===== config.mk =====
export PLATFORM = ihp-sg13g2
export DESIGN_NAME = fetch_queue_flat
export DESIGN_NICKNAME = d
export VERILOG_FILES = /design/src/rtl/fetch_queue_if.sv /design/src/rtl/fetch_queue.sv /design/src/flat_wrapper.sv
export SDC_FILE = /design/constraint.sdc
export NUM_CORES = 1
export LEC_CHECK = 0
export BUFFER_PORTS_ARGS = -buffer_cell sg13g2_buf_2
export CAP_MARGIN = 0
export CORE_MARGIN = 20
export CORE_UTILIZATION = 60
export CTS_BUF_LIST = sg13g2_buf_16
export DETAILED_ROUTE_END_ITERATION = 8
export PLACE_DENSITY = 0.87
export SLEW_MARGIN = 30
export SYNTH_ARGS = -nofsm -noshare
export SYNTH_HDL_FRONTEND = slang
export SYNTH_SLANG_ARGS = --single-unit
export TNS_END_PERCENT = 1

===== constraint.sdc =====
create_clock -name clk -period 3 [get_ports clk]
set_input_delay 0.15 -clock clk [delete_from_list [all_inputs] [get_ports clk]]
set_output_delay 0.15 -clock clk [all_outputs]
set_load 0.005 [all_outputs]

===== src/rtl/fetch_queue_if.sv =====
`default_nettype none
// ============================================================================
//  Module      : fetch_queue_if
//  Description : Bundles the instruction-memory handshake, the queue head
//                outputs and the pipeline control inputs of fetch_queue.
//                master : the fetch_queue side
//                slave  : the instruction memory / pipeline side
//  Ports       : imem_req, imem_addr, imem_ack, imem_rdata   (memory bus)
//                inst_out, pc_plus4_out, inst_valid, count    (queue head)
//                if_take, redirect, redirect_pc               (pipeline ctl)
//  Revision    : 1.0  initial release
// ============================================================================
interface fetch_queue_if #(
    parameter int DEPTH = 4
);
    logic                     imem_req;
    logic [31:0]              imem_addr;
    logic                     imem_ack;
    logic [31:0]              imem_rdata;
    logic [31:0]              inst_out;
    logic [31:0]              pc_plus4_out;
    logic                     inst_valid;
    logic                     if_take;
    logic                     redirect;
    logic [31:0]              redirect_pc;
    logic [$clog2(DEPTH):0]   count;

    modport master (
        output imem_req, imem_addr, inst_out, pc_plus4_out, inst_valid, count,
        input  imem_ack, imem_rdata, if_take, redirect, redirect_pc
    );

    modport slave (
        input  imem_req, imem_addr, inst_out, pc_plus4_out, inst_valid, count,
        output imem_ack, imem_rdata, if_take, redirect, redirect_pc
    );
endinterface
`default_nettype wire


===== src/rtl/fetch_queue.sv =====
`default_nettype none
// ============================================================================
//  Module      : fetch_queue
//  Description : Instruction prefetch queue. Issues one word fetch at a time
//                to instruction memory, buffers returned words with their
//                fetch address + 4, and presents the oldest entry to IF_ID.
//                A redirect flushes the queue and restarts fetching; a
//                response still in flight at that moment is discarded.
//  Ports       : clk  - clock, rising edge
//                rst  - asynchronous active-low reset
//                bus  - fetch_queue_if.master (memory bus, head, control)
//  Revision    : 1.0  initial release
// ============================================================================
module fetch_queue #(
    parameter int DEPTH = 4
) (
    input  wire logic           clk,
    input  wire logic           rst,
    fetch_queue_if.master       bus
);
    localparam int                 c_ptr_w   = $clog2(DEPTH);
    localparam logic [c_ptr_w:0]   c_depth   = (c_ptr_w + 1)'(DEPTH);
    localparam logic [c_ptr_w:0]   c_cnt_one = (c_ptr_w + 1)'(1);
    localparam logic [c_ptr_w-1:0] c_ptr_one = c_ptr_w'(1);

    typedef enum logic [1:0] {
        S_IDLE    = 2'd0,   // nothing outstanding
        S_WAIT    = 2'd1,   // outstanding, response will be queued
        S_DISCARD = 2'd2    // outstanding, response will be dropped
    } state_t;

    state_t               r_state;
    state_t               w_state_nxt;
    logic [31:0]          r_fetch_pc;
    logic [31:0]          r_req_addr;
    logic [c_ptr_w-1:0]   r_wr_ptr;
    logic [c_ptr_w-1:0]   r_rd_ptr;
    logic [c_ptr_w:0]     r_count;
    logic [31:0]          r_inst_mem [DEPTH];
    logic [31:0]          r_pcp4_mem [DEPTH];

    logic w_issue;
    logic w_push;
    logic w_pop;

    // A request is only issued when a slot is free; since nothing else can
    // push while it is outstanding, that slot stays reserved until the ack.
    assign w_issue = (r_state == S_IDLE) && (r_count < c_depth) && !bus.redirect;
    assign w_push  = (r_state == S_WAIT) && bus.imem_ack && !bus.redirect;
    assign w_pop   = bus.if_take && (r_count != '0) && !bus.redirect;

    // State register
    always_ff @(posedge clk or negedge rst) begin
        if (!rst) begin
            r_state <= S_IDLE;
        end else begin
            r_state <= w_state_nxt;
        end
    end

    // Next-state logic
    always_comb begin
        w_state_nxt = r_state;
        case (r_state)
            S_IDLE: begin
                if (w_issue) begin
                    w_state_nxt = S_WAIT;
                end
            end
            S_WAIT: begin
                if (bus.imem_ack) begin
                    w_state_nxt = S_IDLE;
                end else if (bus.redirect) begin
                    w_state_nxt = S_DISCARD;
                end
            end
            S_DISCARD: begin
                if (bus.imem_ack) begin
                    w_state_nxt = S_IDLE;
                end
            end
            default: w_state_nxt = S_IDLE;
        endcase
    end

    // Fetch PC, pointers and occupancy
    always_ff @(posedge clk or negedge rst) begin
        if (!rst) begin
            r_fetch_pc <= '0;
            r_req_addr <= '0;
            r_wr_ptr   <= '0;
            r_rd_ptr   <= '0;
            r_count    <= '0;
        end else begin
            if (bus.redirect) begin
                r_fetch_pc <= {bus.redirect_pc[31:2], 2'b00};
                r_wr_ptr   <= '0;
                r_rd_ptr   <= '0;
                r_count    <= '0;
            end else begin
                if (w_push) begin
                    r_wr_ptr   <= r_wr_ptr + c_ptr_one;
                    r_fetch_pc <= r_fetch_pc + 32'd4;
                end
                if (w_pop) begin
                    r_rd_ptr <= r_rd_ptr + c_ptr_one;
                end
                case ({w_push, w_pop})
                    2'b10:   r_count <= r_count + c_cnt_one;
                    2'b01:   r_count <= r_count - c_cnt_one;
                    default: r_count <= r_count;
                endcase
            end
            // The bus address is frozen at issue so a redirect that moves
            // fetch_pc cannot disturb the request still in flight.
            if (w_issue) begin
                r_req_addr <= r_fetch_pc;
            end
        end
    end

    // Queue storage; contents are qualified by r_count so no reset is needed
    always_ff @(posedge clk) begin
        if (w_push) begin
            r_inst_mem[r_wr_ptr] <= bus.imem_rdata;
            r_pcp4_mem[r_wr_ptr] <= r_fetch_pc + 32'd4;
        end
    end

    assign bus.imem_req     = (r_state != S_IDLE);
    assign bus.imem_addr    = (r_state == S_IDLE) ? r_fetch_pc : r_req_addr;
    assign bus.inst_valid   = (r_count != '0);
    assign bus.inst_out     = bus.inst_valid ? r_inst_mem[r_rd_ptr] : '0;
    assign bus.pc_plus4_out = bus.inst_valid ? r_pcp4_mem[r_rd_ptr] : '0;
    assign bus.count        = r_count;

endmodule
`default_nettype wire


===== src/flat_wrapper.sv =====
// flat-port wrapper written by rule: the top's interface ports become plain ports
module fetch_queue_flat 
#(
    parameter int DEPTH = 4
)
  (clk, rst, bus_imem_req, bus_imem_addr, bus_inst_out, bus_pc_plus4_out, bus_inst_valid, bus_count, bus_imem_ack, bus_imem_rdata, bus_if_take, bus_redirect, bus_redirect_pc);
  fetch_queue_if #(.DEPTH(DEPTH)) bus_i ();
  input  wire logic clk;
  input  wire logic rst;
  output wire logic [$bits(bus_i.imem_req)-1:0] bus_imem_req;
  output wire logic [$bits(bus_i.imem_addr)-1:0] bus_imem_addr;
  output wire logic [$bits(bus_i.inst_out)-1:0] bus_inst_out;
  output wire logic [$bits(bus_i.pc_plus4_out)-1:0] bus_pc_plus4_out;
  output wire logic [$bits(bus_i.inst_valid)-1:0] bus_inst_valid;
  output wire logic [$bits(bus_i.count)-1:0] bus_count;
  input wire logic [$bits(bus_i.imem_ack)-1:0] bus_imem_ack;
  input wire logic [$bits(bus_i.imem_rdata)-1:0] bus_imem_rdata;
  input wire logic [$bits(bus_i.if_take)-1:0] bus_if_take;
  input wire logic [$bits(bus_i.redirect)-1:0] bus_redirect;
  input wire logic [$bits(bus_i.redirect_pc)-1:0] bus_redirect_pc;
  assign bus_imem_req = bus_i.imem_req;
  assign bus_imem_addr = bus_i.imem_addr;
  assign bus_inst_out = bus_i.inst_out;
  assign bus_pc_plus4_out = bus_i.pc_plus4_out;
  assign bus_inst_valid = bus_i.inst_valid;
  assign bus_count = bus_i.count;
  assign bus_i.imem_ack = bus_imem_ack;
  assign bus_i.imem_rdata = bus_imem_rdata;
  assign bus_i.if_take = bus_if_take;
  assign bus_i.redirect = bus_redirect;
  assign bus_i.redirect_pc = bus_redirect_pc;
  fetch_queue #(.DEPTH(DEPTH)) u_core (.clk(clk), .rst(rst), .bus(bus_i));
endmodule

# Yosys cells after proc, flatten, opt, wreduce, memory -nomap -nowiden
# Memory sizes are Yosys's and may differ from the RTL's.
# Index checks and enable logic that the tools add are counted.
dict set report word_totals {
  word_cells 53
  mem_count 2
  latchBits 0
  out_inout_bits 101
  inputBits 69
  mem_bits_ro 0
  ff_bits 73
  mem_bits_rw 256
}
dict set report classes {
  n_eq_ne 7
  muxes 18
  mul 0
  n_reduce_logical 14
  addsub 5
  n_div 0
  bitwise_logic 0
  n_lt_le_gt_ge 1
  shifts 0
}
# name depth word_bits read_ports rd_ports_with_merged_regs write_ports line_no
set memory_table {}
lappend memory_table {u_core.r_inst_mem 4 32 1 0 1 fetch_queue.sv:39} ;# logic [31:0] r_inst_mem [DEPTH];
lappend memory_table {u_core.r_pcp4_mem 4 32 1 0 1 fetch_queue.sv:40} ;# logic [31:0] r_pcp4_mem [DEPTH];
# op count
set ops {}
lappend ops {{$mux W32} 5}
lappend ops {{$add A32 B3 Y32 const B} 1}
lappend ops {{$mux W2} 8}
lappend ops {{$logic_and A1 B1 Y1} 6}
lappend ops {{$pmux W2 S3} 1}
lappend ops {{$pmux W3 S2} 1}
lappend ops {{$reduce_bool A2 Y1} 3}
lappend ops {{$reduce_bool A3 Y1} 2}
lappend ops {{$add A2 B1 Y2 const B} 2}
lappend ops {{$eq A2 B1 Y1 const B} 2}
lappend ops {{$eq A2 B2 Y1 const B} 2}
lappend ops {{$add A3 B1 Y3 const B} 1}
lappend ops {{$lt A3 B3 Y1 const B} 1}
lappend ops {{$mux W3} 1}
lappend ops {{$ne A3 B3 Y1 const B} 1}
lappend ops {{$reduce_and A3 Y1} 1}
lappend ops {{$sub A3 B1 Y3 const B} 1}
lappend ops {{$logic_not A2 Y1} 1}
lappend ops {{$mux W1} 2}
lappend ops {{$ne A2 B1 Y1 const B} 1}
lappend ops {{$ne A2 B2 Y1 const B} 1}
lappend ops {{$logic_not A1 Y1} 1}

# Longest topological paths before layout
dict set report logic_depth {
  depth_word 6
  ltp_mapped 9
  depth_no_buf 5
}

# Least setup slack after synthesis
# OpenSTA, ideal clock, no wires.
dict set report synth_timing {
  kind {flip-flop to flip-flop}
  startpoint {reg u_core.r_fetch_pc[4]}
  endpoint {mem u_core.r_pcp4_mem[0][29]}
  required_time_ns 2.870
  path_stages_with_launch 9
  path_buffers 3
  setup_ns 0.130
  synth_period_minus_slack_ns 1.311
  slack_ns 1.689
  t_arrival_ns 1.181
  path_cell_list {dfrbpq_1 > buf_16 > nand4_1 > buf_4 > nor4_2 > buf_8 > nand4_1 > xor2_1 > o21ai_1}
}
dict set report synth_via {
  elab_chain_len 1
}
# item line_no
set synth_lines {}
lappend synth_lines {{start: declaration} fetch_queue.sv:34} ;# logic [31:0] r_fetch_pc;
lappend synth_lines {{start signal: assignment} fetch_queue.sv:96} ;# r_fetch_pc <= {bus.redirect_pc[31:2], 2'b00};
lappend synth_lines {{start signal: assignment} fetch_queue.sv:103} ;# r_fetch_pc <= r_fetch_pc + 32'd4;
lappend synth_lines {{$add A32 B3 Y32} fetch_queue.sv:126} ;# r_pcp4_mem[r_wr_ptr] <= r_fetch_pc + 32'd4;
lappend synth_lines {{end: declaration} fetch_queue.sv:40}
# Every way passes these cells.

# Worst setup path after layout
dict set report layout_timing {
  startpoint {reg u_core.r_rd_ptr[0]}
  endpoint {out bus_inst_out[9]}
}
dict set report layout_via {
  elab_chain_len 2
}
# item line_no
set layout_lines {}
lappend layout_lines {{start: declaration} fetch_queue.sv:37} ;# logic [c_ptr_w-1:0] r_rd_ptr;
lappend layout_lines {{start signal: assignment} fetch_queue.sv:106} ;# r_rd_ptr <= r_rd_ptr + c_ptr_one;
lappend layout_lines {{$mem_v2 Z4 W32} -}
lappend layout_lines {{$mux W32} fetch_queue.sv:133} ;# assign bus.inst_out = bus.inst_valid ? r_inst_mem[r_rd_ptr] : '0;
lappend layout_lines {{end: declaration} flat_wrapper.sv:12} ;# output wire logic [$bits(bus_i.inst_out)-1:0] bus_inst_out;
# Every way passes these cells.

==> out/results.ini <==
[run_status]
status = completed

[clock_tree]
cts_setup_buffers = 0
postCtsHoldBufs = 0
cts_tree = done
clkLatencyLatePin_ps = 260
ctsLongestPathBuffers = 3
cts.repair.resized = 0
htree_num_levels = 3
cts.sinks = 317
clkSlewWorstSetupHoldPaths_ps = 20
cts_buffers = 49
cts_root_buffer = buf_16

[grt]
grt.total_usage_pct = 10.5
antenna_found_initial = 0
grt_max_degree = 9
grt_pass1_vias = 11100
gr-total-overflow = 0
grt_pass1_wl_um = 80600

[setup_path]
end_kind = output pin
start_kind = register
critPathRequiredTime_ps = 2850
arrival_ps = 1840
crit_type = register to output pin
crit_path_end = bus_inst_out[9]
startpoint = u_core.r_rd_ptr[0]
reg2regPathDepth = 7
worstPathMaxFanout = 8
r2r_end = u_core.r_pcp4_mem[2][5]
r2r-start = u_core.r_state[0]
rrSetupSlack_ps = 1020

[detailed_routing]
wl_um = 52800
wl_metal4_um = 1310
dr.max_layer_used = Metal4
drt.antenna.violating_nets = 0
wl_per_cell_um = 30.4
firstDrtPassIters = 5
initialDrtViolationCount = 498
wl_metal2_um = 30100
viasPerCell = 6.05
remaining_drc_errors = 0
metal3_length_um = 21400
vias = 10500

[finish]
nets = 1806
layout_common_cells = dfrbpq_1, tiehi, mux2_1
mostFrequentLayoutCell = dfrbpq_1
syn2layout_area_growth_pct = 18.3
fin_util_pct = 72.6
final_area_um2 = 33200
drive_above_1_share_pct = 13.2
antenna_cells = 0

[floorplan]
die_w_um = 256
taps = 0
ios = 170
fp.dieH_um = 256
dieArea_um2 = 65700
start_util_pct = 61.4
num_rows = 56
core_um2 = 45700

[sta]
finalCritPeriodShare_pct = 66.3
slew_viol_final = 0
fmaxAchievable_mhz = 503
max_slew.worst_pin.slew_ps = 517
tns_ps = 0
setup_ws_ps = 1010
setup_viol = 0
rsz0062_at_grt = no
drv_fanout = 0
finalHoldViolations = 0
relSlewSlack_pct = 79.4
worst_clock_skew_ps = 5.52
layout_min_cycle_time_ps = 1990

[placed_design]
dp_slack_ps = 1040
port_buffers = 163
post_dp_cell_area_um2 = 31000
place_congestion = 0.537
dp_hpwl_um = 39900

[synthesis]
netlist_instances = 1265
ys.warnings.count = 1
synth-seq-cells = 317
yosysSeqAreaShare_pct = 55.3
synthesis.area_um2 = 28100
yosys_most_used_dff = dfrbpq_1
synth_area_per_cell_um2 = 22.2
ys_types = 35

[power_and_ir_drop]
p_clk_share_pct = 29.6
swShare_pct = 17.9
totalPowerFinal_uw = 12200
leakagePower_uw = 1.03
pwr_density_cell_nw_per_um2 = 366
p_int_uw = 9990
max-vdd-ir-drop_mv = 14.3
p_seq_share_pct = 57.7
p_comb_share_pct = 12.7
p_sw_uw = 2180

[run]
max_cap_violations = 0

[worst_hold_path]
hold_class = input port to register

## registers in the layout, summed over array words and instances, names as in the netlist
name               count
u_core.r_inst_mem    128
u_core.r_pcp4_mem    120
u_core.r_fetch_pc     30
u_core.r_req_addr     30
u_core.bus.count       3
u_core.r_rd_ptr        2
u_core.r_state         2
u_core.r_wr_ptr        2
## final cells by class
| cell class | instances | area, um^2 |
|---|---|---|
| Sequential cell | 317 | 15500 |
| Fill cell | 1840 | 12500 |
| Multi-Input combinational cell | 810 | 11100 |
| Timing Repair Buffer | 301 | 2490 |
| Clock buffer | 49 | 2220 |
| Tie cell | 252 | 1830 |
| Inverter | 6 | 32.7 |
| Clock inverter | 1 | 10.9 |
## metal layers
layer   vias up  track usage, %
Metal1     5438               -
Metal2     4869            28.0
Metal3      189            15.1
Metal4        0           0.279
Metal5        -               0
## worst min path at each step
stage | startpoint | to | slack [ps] | cells after the start
after floorplan | bus_imem_ack | u_core.r_state[1] | 200 | 1
after global placement | u_core.r_pcp4_mem[0][26] | u_core.r_pcp4_mem[0][26] | 270 | 2
after detailed placement | u_core.r_pcp4_mem[0][9] | u_core.r_pcp4_mem[0][9] | 280 | 2
after CTS | bus_imem_ack | u_core.r_state[1] | 5 | 2
after global routing | bus_imem_ack | u_core.r_state[1] | 0.1 | 2
final | bus_imem_ack | u_core.r_state[1] | 30 | 2
## synth_stat cells (8+ instances only)
master,count,area [um^2]
buf_4,13,189
nand2_1,73,530
dfrbpq_1,317,15500
mux2_1,189,3430
xnor2_1,23,334
xor2_1,38,552
nand3_1,35,318
o21ai_1,59,535
nor2_1,103,748
buf_8,8,189
buf_1,67,486
nand4_1,21,229
a21oi_1,90,816
mux4_1,62,2360
buf_2,38,345
and2_1,67,608
## worst max-delay path: stages, from the launching register on
cell	delay (ps)
dfrbpq_1	340
buf_1	310
buf_1	410
mux4_1	340
and2_1	100
buf_2	80
## kinds of logic (layout without fill, tap and decap cells)
group                  Yosys count  count (layout)  share of synthesized area [%]
AO/OA/AOI/OAI                  151             151                           4.89
XOR/XNOR                        61              61                           3.16
buffers and inverters          136             357                           5.07
flip-flops                     317             317                           55.3
multiplexers                   254             254                           20.9
other                            2             252                         0.0517
AND/OR/NAND/NOR                344             344                           10.6
## power groups by stage
stage | combinational (uW) | sequential [uW] | clock [uW]
after floorplan | 1160 | 6920 | 0
after global placement | 1490 | 7010 | 0
after detailed placement | 1530 | 7050 | 0
after CTS | 1560 | 7020 | 3610
after global routing | 1690 | 7070 | 3740
final | 1550 | 7020 | 3600
## metrics by stage
stage	instances	hold WS, ps
4_1_cts	1736	5.05
3_5_place_dp	1686	277
3_3_place_gp	1686	271
5_1_grt	1736	0.139
6_report	1736	29.7
2_1_floorplan	1515	203
(Power assumes the default switching activity.)
